This run uses the ASAP7 PDK with modified .lib files. The gates' delay, capacitance and power values were changed, so the results differ from those of the original ASAP7. The other PDK files (.lef, .gds, wire RC) are unchanged.

[src/rtl/irrigation_sequencer.sv]
// Irrigation sequencer: tick prescaler, sensor stability filter and
// valve-control FSM for sprinkler/drip runs with cooldown and tank fault.
module irrigation_sequencer #(
   parameter int TICK_DIV       = 1000,
   parameter int STABLE_TICKS   = 4,
   parameter int SPRINKLE_TICKS = 30,
   parameter int DRIP_TICKS     = 60,
   parameter int COOLDOWN_TICKS = 20
) (
   input  logic       clk,
   input  logic       reset,
   input  logic       enable,
   input  logic       air_umidity,
   input  logic       soil_umidity,
   input  logic       temperature,
   input  logic [1:0] water_box,
   output logic       sprinkler,
   output logic       drip,
   output logic       busy,
   output logic       fault,
   output logic [2:0] state
);

   localparam int PW   = (TICK_DIV > 2) ? $clog2(TICK_DIV) : 1;
   localparam int SW   = $clog2(STABLE_TICKS + 1);
   localparam int RMX1 = (SPRINKLE_TICKS > DRIP_TICKS) ? SPRINKLE_TICKS : DRIP_TICKS;
   localparam int RMAX = (RMX1 > COOLDOWN_TICKS) ? RMX1 : COOLDOWN_TICKS;
   localparam int RW   = $clog2(RMAX + 1);

   typedef enum logic [2:0] {
      S_IDLE     = 3'd0,
      S_SAMPLE   = 3'd1,
      S_SPRINKLE = 3'd2,
      S_DRIP     = 3'd3,
      S_COOLDOWN = 3'd4,
      S_FAULT    = 3'd5
   } state_t;

   state_t          r_state;
   state_t          w_next;
   logic [PW-1:0]   r_pre;
   logic [4:0]      r_prev;
   logic [SW-1:0]   r_scnt;
   logic [RW-1:0]   r_run;
   logic            r_spr;
   logic            r_drip;
   logic            r_busy;
   logic            r_fault;
   logic            w_tick;
   logic [4:0]      w_vec;
   logic            w_change;
   logic            w_stable;
   logic            w_entry;
   logic            w_empty;
   logic            w_spr_req;
   logic            w_drip_req;

   assign w_tick   = (r_pre == PW'(TICK_DIV - 1));
   assign w_vec    = {air_umidity, soil_umidity, temperature, water_box};
   assign w_change = (w_vec != r_prev);
   // A change seen this cycle vetoes a decision even if the count is full.
   assign w_stable = (r_scnt == SW'(STABLE_TICKS)) && !w_change;
   assign w_entry  = (w_next != r_state);
   assign w_empty  = (water_box == 2'b00);

   assign w_spr_req = !soil_umidity &
                      (!air_umidity |
                       (air_umidity & !temperature & water_box[1]));
   assign w_drip_req = !soil_umidity & air_umidity &
                       (temperature | (!temperature & (water_box == 2'b01)));

   assign sprinkler = r_spr;
   assign drip      = r_drip;
   assign busy      = r_busy;
   assign fault     = r_fault;
   assign state     = r_state;

   // Free-running tick prescaler.
   always_ff @(posedge clk) begin
      if (reset) begin
         r_pre <= '0;
      end else if (w_tick) begin
         r_pre <= '0;
      end else begin
         r_pre <= r_pre + 1'b1;
      end
   end

   // Stability filter: restart on input change or state entry.
   always_ff @(posedge clk) begin
      if (reset) begin
         r_prev <= '0;
         r_scnt <= '0;
      end else begin
         r_prev <= w_vec;
         if (w_change || w_entry) begin
            r_scnt <= '0;
         end else if (w_tick && (r_scnt != SW'(STABLE_TICKS))) begin
            r_scnt <= r_scnt + 1'b1;
         end
      end
   end

   // Run/cooldown counter: load on entry, count down on ticks.
   always_ff @(posedge clk) begin
      if (reset) begin
         r_run <= '0;
      end else if (w_entry) begin
         case (w_next)
            S_SPRINKLE: r_run <= RW'(SPRINKLE_TICKS);
            S_DRIP:     r_run <= RW'(DRIP_TICKS);
            S_COOLDOWN: r_run <= RW'(COOLDOWN_TICKS);
            default:    r_run <= '0;
         endcase
      end else if (w_tick && (r_run != '0)) begin
         r_run <= r_run - 1'b1;
      end
   end

   // State register and registered valve/status outputs.
   always_ff @(posedge clk) begin
      if (reset) begin
         r_state <= S_IDLE;
         r_spr   <= 1'b0;
         r_drip  <= 1'b0;
         r_busy  <= 1'b0;
         r_fault <= 1'b0;
      end else begin
         r_state <= w_next;
         r_spr   <= (w_next == S_SPRINKLE);
         r_drip  <= (w_next == S_DRIP);
         r_busy  <= (w_next == S_SPRINKLE) || (w_next == S_DRIP) ||
                    (w_next == S_COOLDOWN);
         r_fault <= (w_next == S_FAULT);
      end
   end

   // Next-state decision.
   always_comb begin
      w_next = r_state;
      if (!enable && (r_state != S_FAULT)) begin
         w_next = S_IDLE;
      end else begin
         case (r_state)
            S_IDLE: begin
               w_next = S_SAMPLE;
            end
            S_SAMPLE: begin
               if (w_stable) begin
                  if (w_empty)         w_next = S_FAULT;
                  else if (w_spr_req)  w_next = S_SPRINKLE;
                  else if (w_drip_req) w_next = S_DRIP;
               end
            end
            S_SPRINKLE, S_DRIP: begin
               if (w_empty)           w_next = S_FAULT;
               else if (soil_umidity) w_next = S_COOLDOWN;
               else if (r_run == '0)  w_next = S_COOLDOWN;
            end
            S_COOLDOWN: begin
               if (r_run == '0) w_next = S_SAMPLE;
            end
            S_FAULT: begin
               if (!w_empty && w_stable) w_next = S_SAMPLE;
            end
            default: begin
               w_next = S_IDLE;
            end
         endcase
      end
   end

endmodule

[config.mk]
export PLATFORM = asap7
export DESIGN_NAME = irrigation_sequencer
export DESIGN_NICKNAME = d
export VERILOG_FILES = /design/src/rtl/irrigation_sequencer.sv
export SDC_FILE = /design/constraint.sdc
export NUM_CORES = 1
export LEC_CHECK = 0
export BUFFER_PORTS_ARGS = -buffer_cell BUFx2_ASAP7_75t_R
export CAP_MARGIN = 20
export CORE_MARGIN = 1
export CORE_UTILIZATION = 50
export CORNER = WC
export CTS_CLUSTER_DIAMETER = 25
export DETAILED_ROUTE_END_ITERATION = 16
export GPL_ROUTABILITY_DRIVEN = 0
export GPL_TIMING_DRIVEN = 0
export HOLD_SLACK_MARGIN = 15.0
export PLACE_DENSITY = 0.78
export REMOVE_ABC_BUFFERS = 1
export SKIP_CTS_REPAIR_TIMING = 1
export SYNTH_ARGS = -nofsm -noshare
export SYNTH_HDL_FRONTEND = slang
export SYNTH_SLANG_ARGS = --single-unit
export WC_NLDM_LIB_FILES = /design/modified/asap7sc7p5t_AO_RVT_SS_nldm_211120.lib /design/modified/asap7sc7p5t_INVBUF_RVT_SS_nldm_220122.lib /design/modified/asap7sc7p5t_OA_RVT_SS_nldm_211120.lib /design/modified/asap7sc7p5t_SIMPLE_RVT_SS_nldm_211120.lib /design/modified/asap7sc7p5t_SEQ_RVT_SS_nldm_220123.lib
[constraint.sdc]
# times in ps, capacitances in fF
create_clock -name clk -period 960 [get_ports clk]
set_clock_uncertainty 20 [all_clocks]
set_input_delay 48 -clock clk [delete_from_list [all_inputs] [get_ports clk]]
set_output_delay 48 -clock clk [all_outputs]
set_load 5 [all_outputs]
[asap7_excerpts/config.mk]
# Excerpt of asap7/config.mk
# A value set with ?= is a default, which the design's own settings replace.
export DONT_USE_CELLS          = *x1p*_ASAP7* *xp*_ASAP7*
export DONT_USE_CELLS          += SDF* ICG*
export IO_PLACER_H             ?= M4
export IO_PLACER_V             ?= M5
export PLACE_DENSITY ?= 0.60
export MIN_ROUTING_LAYER       ?= M2
export MIN_CLK_ROUTING_LAYER   ?= M4
export MAX_ROUTING_LAYER       ?= M7
[asap7_excerpts/tech.lef]
# Excerpt of asap7/lef/asap7_tech_1x_201209.lef
LAYER M1
  TYPE ROUTING ;
  DIRECTION VERTICAL ;
  PITCH 0.036 ;
  WIDTH 0.018 ;
END M1
LAYER M2
  TYPE ROUTING ;
  DIRECTION HORIZONTAL ;
  WIDTH 0.018 ;
  PITCH 0.045 0.036 ;
END M2
LAYER M3
  TYPE ROUTING ;
  DIRECTION VERTICAL ;
  PITCH 0.036 ;
  WIDTH 0.018 ;
END M3
LAYER M4
  TYPE ROUTING ;
  DIRECTION HORIZONTAL ;
  PITCH 0.048 ;
  WIDTH 0.024 ;
END M4
LAYER M5
  TYPE ROUTING ;
  DIRECTION VERTICAL ;
  PITCH 0.048 ;
  WIDTH 0.024 ;
END M5
LAYER M6
  TYPE ROUTING ;
  DIRECTION HORIZONTAL ;
  PITCH 0.064 ;
  WIDTH 0.032 ;
END M6
LAYER M7
  TYPE ROUTING ;
  DIRECTION VERTICAL ;
  PITCH 0.064 ;
  WIDTH 0.032 ;
  TYPE ROUTING ;
  DIRECTION VERTICAL ;
END M7
# Excerpt of asap7/lef/asap7sc7p5t_28_R_1x_220121a.lef
SITE asap7sc7p5t
  CLASS CORE ;
  SIZE 0.054 BY 0.270 ;
END asap7sc7p5t
[asap7_excerpts/setRC.tcl]
# Excerpt of asap7/setRC.tcl
# Resistance in kohm and capacitance in fF, per um of wire. Final timing uses extracted values instead.
set_layer_rc -layer M2 -resistance 4.62311E-02 -capacitance 1.84542E-01
set_layer_rc -layer M3 -resistance 3.63251E-02 -capacitance 1.53955E-01
set_layer_rc -layer M4 -resistance 2.03083E-02 -capacitance 1.89434E-01
set_layer_rc -layer M5 -resistance 1.93005E-02 -capacitance 1.71593E-01
set_layer_rc -layer M6 -resistance 1.18619E-02 -capacitance 1.76146E-01
set_layer_rc -layer M7 -resistance 1.25311E-02 -capacitance 1.47030E-01
set_wire_rc -signal -resistance 3.23151E-02 -capacitance 1.73323E-01
set_wire_rc -clock -resistance 5.13971E-02 -capacitance 1.44549E-01
[asap7_excerpts/modified/cells.lib]
/* Modified .lib (not the original ASAP7 values) */
/* Excerpt of the modified library that the flow read. It holds, for a selection of cell families,
   the type with the most instances after synthesis of run 1. It also covers part of the worst setup
   path after layout of run 1. Some of that path's arcs have their delay table, with only the index
   points near the path's slews and loads. Of an arc's conditions, only those that set its delay on
   the path are kept. The other tables are samples, cut to their first index points. Units and
   nominal conditions, the same in each file, are given once. Other cells, attributes and tables are
   omitted. */
/* /design/modified/asap7sc7p5t_AO_RVT_SS_nldm_211120.lib (modified) */
library (asap7sc7p5t_AO_RVT_SS_nldm_211120) {
  delay_model : table_lookup;
  capacitive_load_unit (1,ff);
  leakage_power_unit : "1pW";
  time_unit : "1ps";
  voltage_unit : "1V";
  input_threshold_pct_fall : 50;
  input_threshold_pct_rise : 50;
  nom_voltage : 0.63;
  output_threshold_pct_fall : 50;
  output_threshold_pct_rise : 50;
  slew_lower_threshold_pct_fall : 10;
  slew_lower_threshold_pct_rise : 10;
  slew_upper_threshold_pct_fall : 90;
  slew_upper_threshold_pct_rise : 90;
  lu_table_template (delay_template_7x7_x1) {
    variable_1 : input_net_transition;
    variable_2 : total_output_net_capacitance;
  }
  cell (AOI21x1_ASAP7_75t_R) {
    area : 0.11664;
    leakage_power () {
      value : 1483.19;
    }
    pin (Y) {
      direction : output;
      function : "(!A1 * !B) + (!A2 * !B)";
      timing () {
        related_pin : "A1";
        timing_sense : negative_unate;
        timing_type : combinational;
        cell_rise (delay_template_7x7_x1) {
          index_1 ("5, 10, 20");
          index_2 ("0.36, 0.72");
          values ( \
            "20.7165, 24.9446", \
            "22.7614, 27.0203", \
            "26.6314, 31.0983" \
          );
        }
      }
    }
    pin (A1) {
      direction : input;
      capacitance : 0.741204;
    }
    pin (A2) {
      direction : input;
      capacitance : 0.637453;
    }
    pin (B) {
      direction : input;
      capacitance : 0.767772;
    }
  }
}
/* /design/modified/asap7sc7p5t_INVBUF_RVT_SS_nldm_220122.lib (modified) */
library (asap7sc7p5t_INVBUF_RVT_SS_nldm_211120) {
  lu_table_template (delay_template_7x7_x1) {
    variable_1 : input_net_transition;
    variable_2 : total_output_net_capacitance;
  }
  cell (BUFx6f_ASAP7_75t_R) {
    area : 0.1458;
    leakage_power () {
      value : 3847.24;
    }
    pin (Y) {
      direction : output;
      function : "A";
      timing () {
        related_pin : "A";
        timing_sense : positive_unate;
        timing_type : combinational;
        cell_rise (delay_template_7x7_x1) {
          index_1 ("5, 10, 20");
          index_2 ("2.88, 5.76, 11.52");
          values ( \
            "23.6135, 27.9695, 35.6981", \
            "25.8007, 30.2309, 37.8949", \
            "30.0038, 34.3235, 41.9866" \
          );
        }
      }
    }
    pin (A) {
      direction : input;
      capacitance : 0.805853;
    }
  }
  cell (INVx1_ASAP7_75t_R) {
    area : 0.04374;
    leakage_power () {
      value : 403.08;
    }
    pin (Y) {
      direction : output;
      function : "!A";
    }
    pin (A) {
      direction : input;
      capacitance : 0.532465;
    }
  }
  cell (INVx6_ASAP7_75t_R) {
    area : 0.11664;
    pin (Y) {
      direction : output;
      function : "!A";
      timing () {
        related_pin : "A";
        timing_sense : negative_unate;
        timing_type : combinational;
        cell_fall (delay_template_7x7_x1) {
          index_1 ("80, 160, 320");
          index_2 ("5.76, 11.52");
          values ( \
            "33.5287, 45.9811", \
            "45.2292, 62.8393", \
            "61.0108, 85.4276" \
          );
        }
      }
    }
    pin (A) {
      direction : input;
      capacitance : 2.97336;
    }
  }
}
/* /design/modified/asap7sc7p5t_OA_RVT_SS_nldm_211120.lib (modified) */
library (asap7sc7p5t_OA_RVT_SS_nldm_211120) {
  lu_table_template (delay_template_7x7_x1) {
    variable_1 : input_net_transition;
    variable_2 : total_output_net_capacitance;
  }
  cell (OA211x2_ASAP7_75t_R) {
    area : 0.11664;
    pin (Y) {
      direction : output;
      function : "(A1 * B * C) + (A2 * B * C)";
      timing () {
        related_pin : "A1";
        timing_sense : positive_unate;
        timing_type : combinational;
        cell_rise (delay_template_7x7_x1) {
          index_1 ("20, 40");
          index_2 ("5.76, 11.52");
          values ( \
            "87.6499, 116.361", \
            "96.8812, 125.57" \
          );
        }
      }
    }
    pin (A1) {
      direction : input;
      capacitance : 0.479669;
    }
    pin (A2) {
      direction : input;
      capacitance : 0.510287;
    }
    pin (B) {
      direction : input;
      capacitance : 0.386839;
    }
    pin (C) {
      direction : input;
      capacitance : 0.397665;
    }
  }
  cell (OA21x2_ASAP7_75t_R) {
    area : 0.10206;
    pin (Y) {
      direction : output;
      function : "(A1 * B) + (A2 * B)";
      timing () {
        related_pin : "A1";
        timing_sense : positive_unate;
        timing_type : combinational;
        cell_rise (delay_template_7x7_x1) {
          index_1 ("40, 80");
          index_2 ("1.44, 2.88, 5.76");
          values ( \
            "61.3315, 69.8019, 84.5909", \
            "76.6088, 85.2437, 100.268" \
          );
        }
      }
    }
    pin (A1) {
      direction : input;
      capacitance : 0.543785;
    }
    pin (A2) {
      direction : input;
      capacitance : 0.575499;
    }
    pin (B) {
      direction : input;
      capacitance : 0.563504;
    }
  }
  cell (OA22x2_ASAP7_75t_R) {
    area : 0.1458;
    pin (Y) {
      direction : output;
      function : "(A1 * B1) + (A1 * B2) + (A2 * B1) + (A2 * B2)";
      timing () {
        related_pin : "A2";
        timing_sense : positive_unate;
        timing_type : combinational;
        when : "(!A1 * B1 * !B2)";
        cell_rise (delay_template_7x7_x1) {
          index_1 ("80, 160");
          index_2 ("1.44, 2.88, 5.76");
          values ( \
            "77.2927, 85.961, 101.061", \
            "98.2961, 107.322, 122.583" \
          );
        }
      }
    }
    pin (A1) {
      direction : input;
      capacitance : 0.53584;
    }
    pin (A2) {
      direction : input;
      capacitance : 0.576279;
    }
    pin (B1) {
      direction : input;
      capacitance : 0.488395;
    }
    pin (B2) {
      direction : input;
      capacitance : 0.54414;
    }
  }
  cell (OAI21x1_ASAP7_75t_R) {
    area : 0.11664;
    leakage_power () {
      value : 1832.84;
    }
    pin (Y) {
      direction : output;
      function : "(!A1 * !A2) + (!B)";
    }
    pin (A1) {
      direction : input;
      capacitance : 1.08993;
    }
    pin (A2) {
      direction : input;
      capacitance : 0.926829;
    }
    pin (B) {
      direction : input;
      capacitance : 1.23761;
    }
  }
}
/* /design/modified/asap7sc7p5t_SIMPLE_RVT_SS_nldm_211120.lib (modified) */
library (asap7sc7p5t_SIMPLE_RVT_SS_nldm_211120) {
  lu_table_template (delay_template_7x7_x1) {
    variable_1 : input_net_transition;
    variable_2 : total_output_net_capacitance;
  }
  power_lut_template (power_template_7x7_x1) {
    variable_1 : input_transition_time;
    variable_2 : total_output_net_capacitance;
  }
  cell (AND2x2_ASAP7_75t_R) {
    area : 0.08748;
    leakage_power () {
      value : 1558.34;
    }
    pin (Y) {
      direction : output;
      function : "(A * B)";
      internal_power () {
        related_pin : "B";
        rise_power (power_template_7x7_x1) {
          index_1 ("5, 10, 20");
          index_2 ("1.44, 2.88, 5.76");
          values ( \
            "0.174948, 0.182571, 0.189341", \
            "0.172809, 0.179927, 0.186882", \
            "0.168335, 0.174927, 0.181494" \
          );
        }
      }
    }
    pin (A) {
      direction : input;
      capacitance : 0.460921;
    }
    pin (B) {
      direction : input;
      capacitance : 0.5051;
    }
  }
  cell (AND4x2_ASAP7_75t_R) {
    area : 0.11664;
    pin (Y) {
      direction : output;
      function : "(A * B * C * D)";
      timing () {
        related_pin : "C";
        timing_sense : positive_unate;
        timing_type : combinational;
        cell_rise (delay_template_7x7_x1) {
          index_1 ("20, 40");
          index_2 ("1.44, 2.88, 5.76");
          values ( \
            "70.769, 80.3008, 95.8867", \
            "75.8569, 85.4021, 100.895" \
          );
        }
      }
    }
    pin (A) {
      direction : input;
      capacitance : 0.568476;
    }
    pin (B) {
      direction : input;
      capacitance : 0.525449;
    }
    pin (C) {
      direction : input;
      capacitance : 0.521711;
    }
    pin (D) {
      direction : input;
      capacitance : 0.539915;
    }
  }
  cell (NAND2x1_ASAP7_75t_R) {
    area : 0.08748;
    leakage_power () {
      value : 968.905;
    }
    pin (Y) {
      direction : output;
      function : "(!A) + (!B)";
      timing () {
        related_pin : "A";
        timing_sense : negative_unate;
        timing_type : combinational;
        cell_rise (delay_template_7x7_x1) {
          index_1 ("40, 80");
          index_2 ("1.44, 2.88");
          values ( \
            "62.4824, 80.8654", \
            "84.5182, 108.141" \
          );
        }
      }
    }
    pin (A) {
      direction : input;
      capacitance : 0.758417;
    }
    pin (B) {
      direction : input;
      capacitance : 0.758044;
    }
  }
  cell (NOR2x1_ASAP7_75t_R) {
    area : 0.08748;
    leakage_power () {
      value : 757.417;
    }
    pin (Y) {
      direction : output;
      function : "(!A * !B)";
      timing () {
        related_pin : "A";
        timing_sense : negative_unate;
        timing_type : combinational;
        cell_rise (delay_template_7x7_x1) {
          index_1 ("5, 10, 20");
          index_2 ("0.72, 1.44, 2.88");
          values ( \
            "20.917, 27.8922, 41.6903", \
            "23.3652, 30.3921, 44.2469", \
            "27.6033, 34.6827, 48.6217" \
          );
        }
      }
    }
    pin (A) {
      direction : input;
      capacitance : 0.799174;
    }
    pin (B) {
      direction : input;
      capacitance : 0.812306;
    }
  }
  cell (OR3x1_ASAP7_75t_R) {
    area : 0.08748;
    leakage_power () {
      value : 1093.58;
    }
    pin (Y) {
      direction : output;
      function : "(A) + (B) + (C)";
      timing () {
        related_pin : "A";
        timing_sense : positive_unate;
        timing_type : combinational;
        cell_rise (delay_template_7x7_x1) {
          index_1 ("5, 10");
          index_2 ("0.72, 1.44, 2.88");
          values ( \
            "20.5984, 25.8166, 35.816", \
            "22.4657, 27.7097, 37.7561" \
          );
        }
      }
    }
    pin (A) {
      direction : input;
      capacitance : 0.422868;
    }
    pin (B) {
      direction : input;
      capacitance : 0.393395;
    }
    pin (C) {
      direction : input;
      capacitance : 0.393796;
    }
  }
  cell (XNOR2x2_ASAP7_75t_R) {
    area : 0.16038;
    leakage_power () {
      value : 1738.38;
    }
    pin (Y) {
      direction : output;
      function : "(A * B) + (!A * !B)";
      timing () {
        related_pin : "A";
        timing_sense : positive_unate;
        timing_type : combinational;
        when : "B";
        cell_rise (delay_template_7x7_x1) {
          index_1 ("5, 10, 20");
          index_2 ("1.44, 2.88, 5.76");
          values ( \
            "34.804, 41.2271, 52.325", \
            "36.2484, 42.6737, 53.7728", \
            "39.0951, 45.5087, 56.6112" \
          );
        }
      }
      internal_power () {
        related_pin : "B";
        when : "!A";
        rise_power (power_template_7x7_x1) {
          index_1 ("5, 10");
          index_2 ("1.44, 2.88");
          values ( \
            "0.527563, 0.53509", \
            "0.522736, 0.530104" \
          );
        }
      }
    }
    pin (A) {
      direction : input;
      capacitance : 0.667621;
    }
    pin (B) {
      direction : input;
      capacitance : 0.635505;
    }
  }
}
/* /design/modified/asap7sc7p5t_SEQ_RVT_SS_nldm_220123.lib (modified) */
library (asap7sc7p5t_SEQ_RVT_SS_nldm_220123) {
  lu_table_template (delay_template_7x7) {
    variable_1 : input_net_transition;
    variable_2 : total_output_net_capacitance;
  }
  power_lut_template (passive_power_template_7x1) {
    variable_1 : input_transition_time;
  }
  cell (DFFHQNx1_ASAP7_75t_R) {
    area : 0.2916;
    leakage_power () {
      value : 3242.69;
    }
    pin (QN) {
      direction : output;
      function : "IQN";
      timing () {
        related_pin : "CLK";
        timing_sense : non_unate;
        timing_type : rising_edge;
        cell_rise (delay_template_7x7) {
          index_1 ("40, 80, 160");
          index_2 ("5.76, 11.52");
          values ( \
            "166.512, 218.19", \
            "180.608, 232.274", \
            "200.614, 252.298" \
          );
        }
      }
    }
    pin (CLK) {
      direction : input;
      capacitance : 0.352844;
      internal_power () {
        when : "(!D * !QN)";
        fall_power (passive_power_template_7x1) {
          index_1 ("5, 10");
          values ( \
            "0.586693, 0.583959" \
          );
        }
      }
    }
    pin (D) {
      direction : input;
      capacitance : 0.414534;
    }
    ff (IQN,IQNN) {
      clocked_on : "CLK";
      next_state : "!D";
    }
  }
}
# results with the modified .lib
# Use of the excerpt's cells after synthesis of run 1
# synth_cells_by_type
cell,count,total_area_um2
DFFHQNx1,31,9.040
AND2x2,24,2.100
NAND2x1,12,1.050
OR3x1,12,1.050
NOR2x1,10,0.875
INVx1,8,0.350
XNOR2x2,7,1.123
OAI21x1,6,0.700
AOI21x1,5,0.583
BUFx6f,3,0.437
OA211x2,3,0.350
OA21x2,3,0.306
OA22x2,2,0.292
AND4x2,2,0.233
INVx6,1,0.117
other types (21),57,6.634
total,186,25.238

# Cell delays on the worst setup path of the routed design of run 1
# Loads are pin plus wire capacitance. Wire resistance can move a delay away from a plain table lookup.
# layout_path_start
path_type,register -> register
launch_clock_arrival_ps,81.4
# layout_path_arcs
cell,pins,edge_in_out,wire_delay_in_ps,input_slew_ps,fanout,output_load_fF,arc_delay_ps,out_arrival_ps
DFFHQNx1,CLK to QN,rise to rise,0.0,50.8,5,5.77,170.2,251.6
INVx6,A to Y,rise to fall,0.5,135.3,9,6.35,43.0,295.1
NAND2x1,A to Y,fall to rise,0.8,50.4,3,1.74,72.3,368.2
OA22x2,A2 to Y,rise to rise,0.1,117.5,3,2.07,90.9,459.2
AND4x2,C to Y,rise to rise,0.2,38.3,4,3.28,86.9,546.3
OA21x2,A1 to Y,rise to rise,0.4,52.3,1,0.63,61.2,607.9
OA211x2,A1 to Y,rise to rise,0.1,25.2,9,6.75,94.5,702.5
AND3x2,C to Y,rise to rise,1.0,89.2,3,1.94,76.1,779.6
AND4x2,B to Y,rise to rise,0.2,39.5,1,0.46,68.3,848.1
# layout_capture
arrival_time_ps,848.1
t_required_ps,995.3
path_slack_ps,147.2

# results with the modified .lib
==> results of run 1 <==
==> tightest hold or removal path, stage by stage <==
cell and delay (ps):
BUFx2 21, BUFx2 26, BUFx2 34, NOR2x1 31
==> how the worst max path moves through the flow <==
stage / from / end / slack (ps) / cells after the start
final: state[1]$_SDFF_PP0_ / r_scnt[0]$_SDFFE_PP0P_ / 147 / 8
after global routing: state[2]$_SDFF_PP0_ / r_scnt[0]$_SDFFE_PP0P_ / 122 / 8
after CTS: state[1]$_SDFF_PP0_ / r_scnt[0]$_SDFFE_PP0P_ / 150 / 8
after detailed placement: r_run[0]$_SDFFE_PP0P_ / r_scnt[0]$_SDFFE_PP0P_ / 154 / 8
after global placement: state[1]$_SDFF_PP0_ / r_scnt[0]$_SDFFE_PP0P_ / 158 / 8
after floorplan: state[2]$_SDFF_PP0_ / r_scnt[0]$_SDFFE_PP0P_ / 175 / 8
==> power groups by stage <==
stage / combinational [mW] / clock, mW / sequential [mW]
final: 0.00784 / 0.0461 / 0.0400
after global placement: 0.00681 / 0 / 0.0417
after CTS: 0.00686 / 0.0464 / 0.0400
after floorplan: 0.00522 / 0 / 0.0417
after detailed placement: 0.00685 / 0 / 0.0417
after global routing: 0.00816 / 0.0472 / 0.0401
==> area by class of cell <==
cell class,count,area (µm²),share of cell area
multi-input combinational,135,14.67,0.5058
sequential,31,9.040,0.3117
timing repair buffer,26,1.895,0.06536
tap,52,1.516,0.05229
clock buffer,7,1.239,0.04274
inverter,11,0.5832,0.02011
clock inverter,1,0.05832,0.002011
==> flip-flops by register name (all words and copies together), names as in the netlist <==
| name | count |
|---|---|
| busy | 1 |
| drip | 1 |
| fault | 1 |
| r_pre | 10 |
| r_prev | 5 |
| r_run | 6 |
| r_scnt | 3 |
| sprinkler | 1 |
| state | 3 |
==> Yosys cell counts (3+ instances only) <==
library cell / n
DFFHQNx1: 31
AND2x2: 24
NAND2x1: 12
OR3x1: 12
NOR2x1: 10
INVx1: 8
AND3x1: 7
OR2x2: 7
XNOR2x2: 7
OAI21x1: 6
OR4x1: 6
AOI21x1: 5
AOI211x1: 4
XOR2x2: 4
AND4x1: 3
BUFx2: 3
BUFx6f: 3
OA211x2: 3
OA21x2: 3
==> cell families (layout without fill, tap and decap cells) <==
| logic type | after synthesis | after routing | share of synthesized area |
|---|---|---|---|
| simple gates | 92 | 92 | 0.3414 |
| compound gates | 32 | 32 | 0.1698 |
| flops | 31 | 31 | 0.3582 |
| buf+inv | 20 | 45 | 0.06066 |
| xor+xnor | 11 | 11 | 0.06990 |
==> routing by layer <==
layer  global-route usage  wire (µm)  vias to the layer above
M7                      0          0                        -
M6                      0          0                        0
M5                0.02309         11                        0
M4                0.02312         22                       14
M3                 0.1250        198                       41
M2                 0.1290        160                      859
M1                      -          -                      685
==> results.yml, run 1 <==
logic_synthesis:
  synth_top_area_frac: 0.3582
  ys_ff_latch: 31
  synth_area_leaders: "DFFHQNx1, AND2x2, XNOR2x2"
  synth_ff_type: "DFFHQNx1"
  yosysWarnings: 1
  synth_area_leader_cell: "DFFHQNx1"
  ys_types: 36
  ys_async_sr_fraction: 0
  yosysSeqAreaShare: 0.3582
  postSynthAreaPerCell_um2: 0.1357
  syn_inst: 186
  syn_area_um2: 25.24
worst_setup_path:
  cp_num_buf_inv: 1
  arrival_ps: 848
  path_class: "reg -> reg"
  worstReg2RegEnd: "r_scnt[0]$_SDFFE_PP0P_"
  r2r_slack_ps: 147
  cp_common_cell: "AND4x2"
  rr_worst_depth: 8
  cp_max_fo: 9
  crit_family: "simple AND/OR/NAND/NOR gates"
  crit_required_ps: 995
  path_cells: "INVx6 -> NAND2x1 -> OA22x2 -> AND4x2 -> OA21x2 -> OA211x2 -> AND3x2 -> AND4x2"
  worst_setup_path_end_kind: "register"
  cpMaxStageDelayCell: "DFFHQNx1"
  rr_startpoint: "state[1]$_SDFF_PP0_"
  critPathLaunchType: "register"
  slowest_delay_ps: 170
route:
  via_per_inst: 6.080
  final_antenna_net_count: 0
  drt_drc_violations_left: 0
  wl_per_cell_um: 1.490
  vias: 1599
  drtIter0Drc: 37
  routed_wirelength_um: 392
  firstDrtPassIters: 3
power_and_ir_drop:
  power-per-cell-area_nw_per_um2: 3242
  finalPower_mw: 0.09403
  p_leak_nw: 299.9
  p_sw_frac: 0.1338
  clockPowerShare: 0.491
  netSwitchingPower_mw: 0.01258
  p_comb_frac: 0.083
  peakVddDrop_v: 0.001248
  p_int_mw: 0.08115
  power_frac_seq: 0.426
layout:
  finalNetCount: 218
  utilization: 0.5840
  drive_above_1_share: 0.4645
  n_fill_cell: 249
  final_cell_mix: "DFFHQNx1, BUFx2, AND2x2"
  design_area_um2: 29.00
  area_delta_synth_final_pct: 14.90
  diodes: 0
  fin_cells: 263
timing:
  tns_ps: 0
  final_max_slew_viol_count: 0
  setup_ws_ps: 147.2
  fmax_ghz: 1.230
  period_share: 0.8467
  slew_headroom: 0.4598
  finalCriticalPeriod_ps: 812.8
  hold_ws_ps: 23.28
  rsz0062_at_grt: "no"
  setup_viol: 0
  tightest_slew_ps: 172.9
  hold_violations: 0
place:
  dp.cells: 243
  place_area_um2: 26.83
  pre_cts_ws_ps: 154.4
  numPortBuffers: 14
  place_hpwl_um: 286.2
hold_path:
  hold_end: "state[2]$_SDFF_PP0_"
  hp-class: "in -> reg"
  hold_start: "reset"
  hold_depth: 4
floorplan:
  die_w_um: 9.104
  core_um2: 49.66
  start_util: 0.5082
  row_count: 26
  ios: 15
  dieArea_um2: 82.88
  fp.dieH_um: 9.104
clock_tree:
  numCtsBuffers: 5
  cts_buffer_depth: 2
  clkLatencyLatePin_ps: 82
  clkTransAtPathRegs_ps: 51
  cts.sinks: 31
  cts_tree: "done"
  ctsHtreeMaxLevel: 2
  root_buffer: "BUFx2"
global_routing:
  grt_pass1_wl_um: 634
  grt-ovfl-total: 0
  grt_use_total: 0.06182
  grt_max_degree: 14
  grt_pass1_vias: 1517
outcome:
  outcome: "finished, final reports clean"
flow_run:
  max_cap_viol_count: 0
(Power assumes the default switching activity.)
==> inputs of run 2 (changes only) <==
--- a/config.mk
+++ b/config.mk
@@ -5,6 +5,7 @@
 export SDC_FILE = /design/constraint.sdc
 export NUM_CORES = 1
 export LEC_CHECK = 0
+export ABC_AREA = 1
 export BUFFER_PORTS_ARGS = -buffer_cell BUFx2_ASAP7_75t_R
 export CAP_MARGIN = 20
 export CORE_MARGIN = 1
@@ -15,7 +16,7 @@
 export GPL_ROUTABILITY_DRIVEN = 0
 export GPL_TIMING_DRIVEN = 0
 export HOLD_SLACK_MARGIN = 15.0
-export PLACE_DENSITY = 0.78
+export PLACE_DENSITY = 0.81
 export REMOVE_ABC_BUFFERS = 1
 export SKIP_CTS_REPAIR_TIMING = 1
 export SYNTH_ARGS = -nofsm -noshare
==> constraint.sdc (replaced) <==
# times in ps, capacitances in fF
create_clock -name clk -period 680 [get_ports clk]
set_clock_uncertainty 20 [all_clocks]
set_input_delay 34 -clock clk [delete_from_list [all_inputs] [get_ports clk]]
set_output_delay 34 -clock clk [all_outputs]
set_load 5 [all_outputs]
# results with the modified .lib
==> run 2 against run 1 <==
The run now ends with setup timing unresolved. First-iteration DRC count shrank 54%. Count of clock-buffer cells in the layout shrank 1. Cell area grew 11%. Total power grew 26%. Fmax grew 2.1%. Via count grew 14%. Routed wire length grew 8.9%. Synthesized area grew 6.5%. Flip-flop and latch count is the same. Critical path depth grew 4. Core utilization grew 4.7 points. Largest cell class unchanged.
==> results.yml, run 2 <==
layout:
  utilization: 0.6313
  largest-register: "r_pre"
  drive_above_1_share: 0.4109
  finalNetCount: 265
  top_regs: "r_pre: 10 flops, r_run: 6 flops, r_prev: 5 flops"
  final_cell_mix: "INVx1, BUFx2, DFFHQNx1"
  largest_reg_flops: 10
  diodes: 0
  design_area_um2: 32.31
  area_delta_synth_final_pct: 20.17
  n_fill_cell: 251
logic_synthesis:
  ys_types: 27
  yosysWarnings: 1
  yosysSeqAreaShare: 0.3362
  synth_top_area_frac: 0.3362
  ys_async_sr_fraction: 0
  yosysMostFrequentCell: "INVx1"
  synthTopCellsByCount: "INVx1, DFFHQNx1, NOR2x1, OAI21x1, AND3x1"
  syn_area_um2: 26.89
  ys_ff_latch: 31
  synth_area_leaders: "DFFHQNx1, OAI21x1, NOR2x1"
  syn_inst: 218
  synth_area_leader_cell: "DFFHQNx1"
  postSynthAreaPerCell_um2: 0.1233
  synth_ff_type: "DFFHQNx1"
route:
  vias: 1827
  drt_drc_violations_left: 0
  drtIter0Drc: 17
  routed_wirelength_um: 427
  via_per_inst: 5.894
  highest-signal-layer: "M5"
  final_antenna_net_count: 0
  wl_per_cell_um: 1.377
  firstDrtPassIters: 3
  m4_length_um: 33
  wl_m2_um: 172
  wl_m3_um: 203
floorplan:
  die_w_um: 9.332
  row_count: 26
  dieArea_um2: 87.09
  fp.dieH_um: 9.332
  ios: 15
  core_um2: 51.18
  start_util: 0.5254
power_and_ir_drop:
  p_int_mw: 0.09326
  clockPowerShare: 0.236
  p_sw_frac: 0.2108
  p_leak_nw: 317.7
  power_frac_seq: 0.494
  netSwitchingPower_mw: 0.02499
  peakVddDrop_v: 0.001111
  power-per-cell-area_nw_per_um2: 3670
  p_comb_frac: 0.271
clock_tree:
  root_buffer: "BUFx2"
  cts_tree: "done"
  clkTransAtPathRegs_ps: 50
  numCtsBuffers: 5
  cts_buffer_depth: 2
  cts.sinks: 31
  clkLatencyLatePin_ps: 84
  ctsHtreeMaxLevel: 2
worst_setup_path:
  worst_setup_path_end_kind: "register"
  critPathLaunchType: "register"
  slowest_delay_ps: 145
  path_class: "reg -> reg"
  arrival_ps: 831
  path_cells: "NAND2x2 -> NOR3x2 -> BUFx6f -> NOR2x2 -> OAI21x1 -> NOR2x1 -> AOI21x1 -> XOR2x2 -> OR4x2 -> INVx2 -> AOI21x1 -> NOR2x2"
  cp_max_fo: 8
  cpMaxStageDelayCell: "DFFHQNx1"
  crit_required_ps: 715
timing:
  period_share: 1.171
  setup_ws_ps: -116.2
  rsz0062_at_grt: "yes"
  finalCriticalPeriod_ps: 796.2
  fmax_ghz: 1.256
  hold_violations: 0
  setup_viol: 11
  tightest_slew_ps: 279.0
  final_max_slew_viol_count: 0
  slew_headroom: 0.1282
outcome:
  outcome: "finished, violations left"
  violations: "setup timing"
global_routing:
  grt_use_total: 0.05708
  grt-ovfl-total: 0
  grt_pass1_wl_um: 636
  grt_pass1_vias: 1598
  grt_max_degree: 18
flow_run:
  max_cap_viol_count: 0
place:
  numPortBuffers: 14
  place_hpwl_um: 292.5
  place_area_um2: 28.80
hold_path:
  hp-class: "in -> reg"
## run 2: logic make-up (layout without fill, tap and decap cells)
logic type | after synthesis | after routing | share of synthesized area
flip-flops | 31 | 31 | 0.3362
AND/OR/NAND/NOR | 93 | 93 | 0.3427
XOR/XNOR | 15 | 15 | 0.08948
buffers and inverters | 44 | 84 | 0.08568
AO/OA/AOI/OAI | 35 | 35 | 0.1459
## run 2: critical path: cells and delay by family (launching register included)
family | cells | cell delay, ps
flops | 1 | 145
compound gates | 3 | 113
simple gates | 6 | 346
buf+inv | 2 | 73
xor+xnor | 1 | 68
## run 2: final cells by class
| cell class | instances | area [µm²] | area share |
|---|---|---|---|
| flip-flops and latches | 31 | 9.054 | 0.2802 |
| clock inverters | 2 | 0.1312 | 0.004061 |
| well taps | 52 | 1.516 | 0.04693 |
| multi-input cells | 143 | 15.80 | 0.4892 |
| repair buffers | 39 | 3.645 | 0.1128 |
| inverters | 37 | 1.677 | 0.05190 |
| clock buffers | 6 | 0.4811 | 0.01489 |
## run 2: power by group through the flow
stage / Sequential, mW / Clock [mW] / Combinational [mW]
6_report: 0.0585 / 0.0280 / 0.0321
5_1_grt: 0.0586 / 0.0299 / 0.0332
4_1_cts: 0.0584 / 0.0280 / 0.0250
3_5_place_dp: 0.0608 / 0 / 0.0249
3_3_place_gp: 0.0607 / 0 / 0.0248
2_1_floorplan: 0.0606 / 0 / 0.0221
## run 2: path summary, 6_finish.rpt
check | slack (ps) | start | endpoint | cells past startpoint
hold reg to reg | 114 | r_pre[0]$_SDFF_PP0_ | r_pre[0]$_SDFF_PP0_ | 1
hold / removal | 23 | reset | state[2]$_SDFF_PP0_ | 4
setup / recovery | -116 | r_run[0]$_SDFFE_PP0P_ | r_run[5]$_SDFFE_PP0P_ | 12
setup reg to reg | -116 | r_run[0]$_SDFFE_PP0P_ | r_run[5]$_SDFFE_PP0P_ | 12
## run 2: per-layer routing
| metal | global-route usage | vias up |
|---|---|---|
| M7 | 0 | - |
| M3 | 0.1021 | 82 |
| M1 | - | 775 |
| M6 | 0 | 0 |
| M5 | 0.02398 | 0 |
| M2 | 0.1312 | 951 |
| M4 | 0.02344 | 19 |
## run 2: metrics by stage
step	total power [mW]	hold slack [ps]	instances	TNS, ps	setup WS (ps)
2_1_floorplan	0.08274	9.044	211	-788.3	-107.8
3_3_place_gp	0.08551	65.44	277	-1235	-157.7
3_5_place_dp	0.08571	65.59	277	-1199	-156.1
4_1_cts	0.1114	-34.30	285	-1345	-169.6
5_1_grt	0.1217	18.13	310	-1277	-150.9
6_report	0.1186	23.13	310	-949.0	-116.2
==> inputs of run 3 (changes only) <==
--- a/config.mk
+++ b/config.mk
@@ -16,7 +16,7 @@
 export GPL_ROUTABILITY_DRIVEN = 0
 export GPL_TIMING_DRIVEN = 0
 export HOLD_SLACK_MARGIN = 15.0
-export PLACE_DENSITY = 0.81
+export PLACE_DENSITY = 0.78
 export REMOVE_ABC_BUFFERS = 1
 export SKIP_CTS_REPAIR_TIMING = 1
 export SYNTH_ARGS = -nofsm -noshare
==> constraint.sdc (replaced) <==
# times in ps, capacitances in fF
create_clock -name clk -period 958 [get_ports clk]
set_clock_uncertainty 20 [all_clocks]
set_input_delay 47.9 -clock clk [delete_from_list [all_inputs] [get_ports clk]]
set_output_delay 47.9 -clock clk [all_outputs]
set_load 5 [all_outputs]
# results with the modified .lib
==> run 3 against run 2 <==
The flow now finishes without violations. Sequential power fell by 29%. Global-route usage rose by 0.33 points. Total power fell by 33%. Flip-flop and latch count did not move. Register-to-register slack improved by 220 ps. Hold slack got worse by 10 ps. Worst setup slack improved by 220 ps. Cell area fell by 6.7%. Clock power fell by 29%. Critical endpoint unchanged.
==> results.yml, run 3 (synthesized netlist as in run 2, its figures left out) <==
outcome:
  outcome: "finished, final reports clean"
floorplan:
  row_count: 26
  dieArea_um2: 87.09
  ios: 15
  start_util: 0.5254
  core_um2: 51.18
  die_w_um: 9.332
  fp.dieH_um: 9.332
worst_setup_path:
  rr_worst_depth: 11
  worstReg2RegEnd: "r_run[5]$_SDFFE_PP0P_"
  critPathLaunchType: "register"
  r2r_slack_ps: 104
  worst_setup_path_end_kind: "register"
  crit_required_ps: 988
  slowest_delay_ps: 147
  rr_startpoint: "r_run[0]$_SDFFE_PP0P_"
  cp_common_cell: "AOI21x1"
  cp_max_fo: 8
  cpMaxStageDelayCell: "DFFHQNx1"
  arrival_ps: 884
  path_class: "reg -> reg"
  path_cells: "NAND2x2 -> OR3x1 -> NAND2x1 -> AOI21x1 -> NOR2x1 -> AOI21x1 -> XOR2x2 -> OR4x1 -> INVx2 -> AOI21x1 -> NOR2x2"
timing:
  period_share: 0.8914
  finalCriticalPeriod_ps: 854.0
  setup_viol: 0
  rsz0062_at_grt: "no"
  final_max_slew_viol_count: 0
  setup_ws_ps: 104.0
  tightest_slew_ps: 271.3
  tns_ps: 0
  slew_headroom: 0.1523
  hold_violations: 0
  fmax_ghz: 1.171
flow_run:
  max_cap_viol_count: 0
layout:
  final_common_cell: "INVx1"
  area_delta_synth_final_pct: 12.09
  drive_above_1_share: 0.3457
  largest-register: "r_pre"
  final_cell_mix: "INVx1, DFFHQNx1, BUFx2"
  diodes: 0
  top_regs: "r_pre: 10 flops, r_run: 6 flops, r_prev: 5 flops"
  largest_reg_flops: 10
  finalNetCount: 250
global_routing:
  grt-ovfl-total: 0
  grt_pass1_vias: 1627
  grt_max_degree: 18
  grt_use_total: 0.06034
  grt_pass1_wl_um: 676
place:
  numPortBuffers: 14
  pre_cts_ws_ps: 113.8
  place_hpwl_um: 304.7
power_and_ir_drop:
  power-per-cell-area_nw_per_um2: 2651
  p_leak_nw: 277.6
  peakVddDrop_v: 0.0006585
route:
  via_per_inst: 5.925
  final_antenna_net_count: 0
  firstDrtPassIters: 3
  wl_per_cell_um: 1.353
  routed_wirelength_um: 399
  drt_drc_violations_left: 0
  drtIter0Drc: 36
  wl_m3_um: 189
  vias: 1748
  wl_m2_um: 172
  m4_length_um: 20
clock_tree:
  numCtsBuffers: 5
  clkLatencyLatePin_ps: 81
  cts_tree: "done"
  root_buffer: "BUFx2"
  clkTransAtPathRegs_ps: 50
  cts.sinks: 31
  ctsHtreeMaxLevel: 2
  cts_buffer_depth: 2
hold_path:
  hold_start: "temperature"
  hp-class: "in -> reg"
  hold_depth: 4
  hold_end: "r_prev[2]$_SDFF_PP0_"
## run 3: cell type report
type                            instances  area (µm²)
Sequential cell                        31       9.040
Fill cell                             298       21.04
Tap cell                               52       1.516
Timing Repair Buffer                   24       1.750
Inverter                               37       1.677
Clock inverter                          2      0.1312
Multi-Input combinational cell        143       15.54
Clock buffer                            6      0.4811
## run 3: through the flow
step / cells / cell area (µm²) / hold slack, ps / util / total power [mW]
2_1_floorplan: 211 / 26.26 / 22.94 / - / 0.05880
3_3_place_gp: 277 / 28.80 / 78.25 / 0.5627 / 0.06080
3_5_place_dp: 277 / 28.80 / 78.74 / 0.5627 / 0.06095
4_1_cts: 285 / 29.41 / -23.52 / 0.5746 / 0.07939
5_1_grt: 295 / 30.14 / 16.52 / 0.5889 / 0.08202
6_report: 295 / 30.14 / 12.92 / 0.5889 / 0.07991
## run 3: power by group
| part | internal, mW | total [mW] | switching (mW) | leakage (nW) |
|---|---|---|---|---|
| registers | 0.0406 | 0.0415 | 0.000794 | 84.4 |
| clock network | 0.0108 | 0.0198 | 0.00900 | 5.50 |
| logic | 0.0111 | 0.0186 | 0.00732 | 188 |
| total | 0.0625 | 0.0799 | 0.0171 | 278 |
## run 3: routing by layer
metal  track usage  up-vias  share of wire
M6               0        0              0
M2          0.1396      929           0.43
M4         0.01875       18          0.050
M1               -      745              -
M7               0        -              0
M3          0.1126       56           0.47
M5         0.02398        0          0.040
## run 3: worst max-delay path by stage
stage                               start  depth (start not counted)                    end  slack, ps
floorplan             state[2]$_SDFF_PP0_                         11  r_run[5]$_SDFFE_PP0P_        170
CTS                 r_run[0]$_SDFFE_PP0P_                         11  r_run[5]$_SDFFE_PP0P_         97
global placement    r_run[0]$_SDFFE_PP0P_                         11  r_run[5]$_SDFFE_PP0P_        119
detailed placement  r_run[0]$_SDFFE_PP0P_                         11  r_run[5]$_SDFFE_PP0P_        114
global route        r_run[0]$_SDFFE_PP0P_                         11  r_run[5]$_SDFFE_PP0P_         67
finish              r_run[0]$_SDFFE_PP0P_                         11  r_run[5]$_SDFFE_PP0P_        104
## run 3: worst max-delay path: cells and delay by family, from the launching register on
family	cells	cell delay, ps
compound gates	3	176
flops	1	147
simple gates	6	371
buf+inv	1	29
xor+xnor	1	78
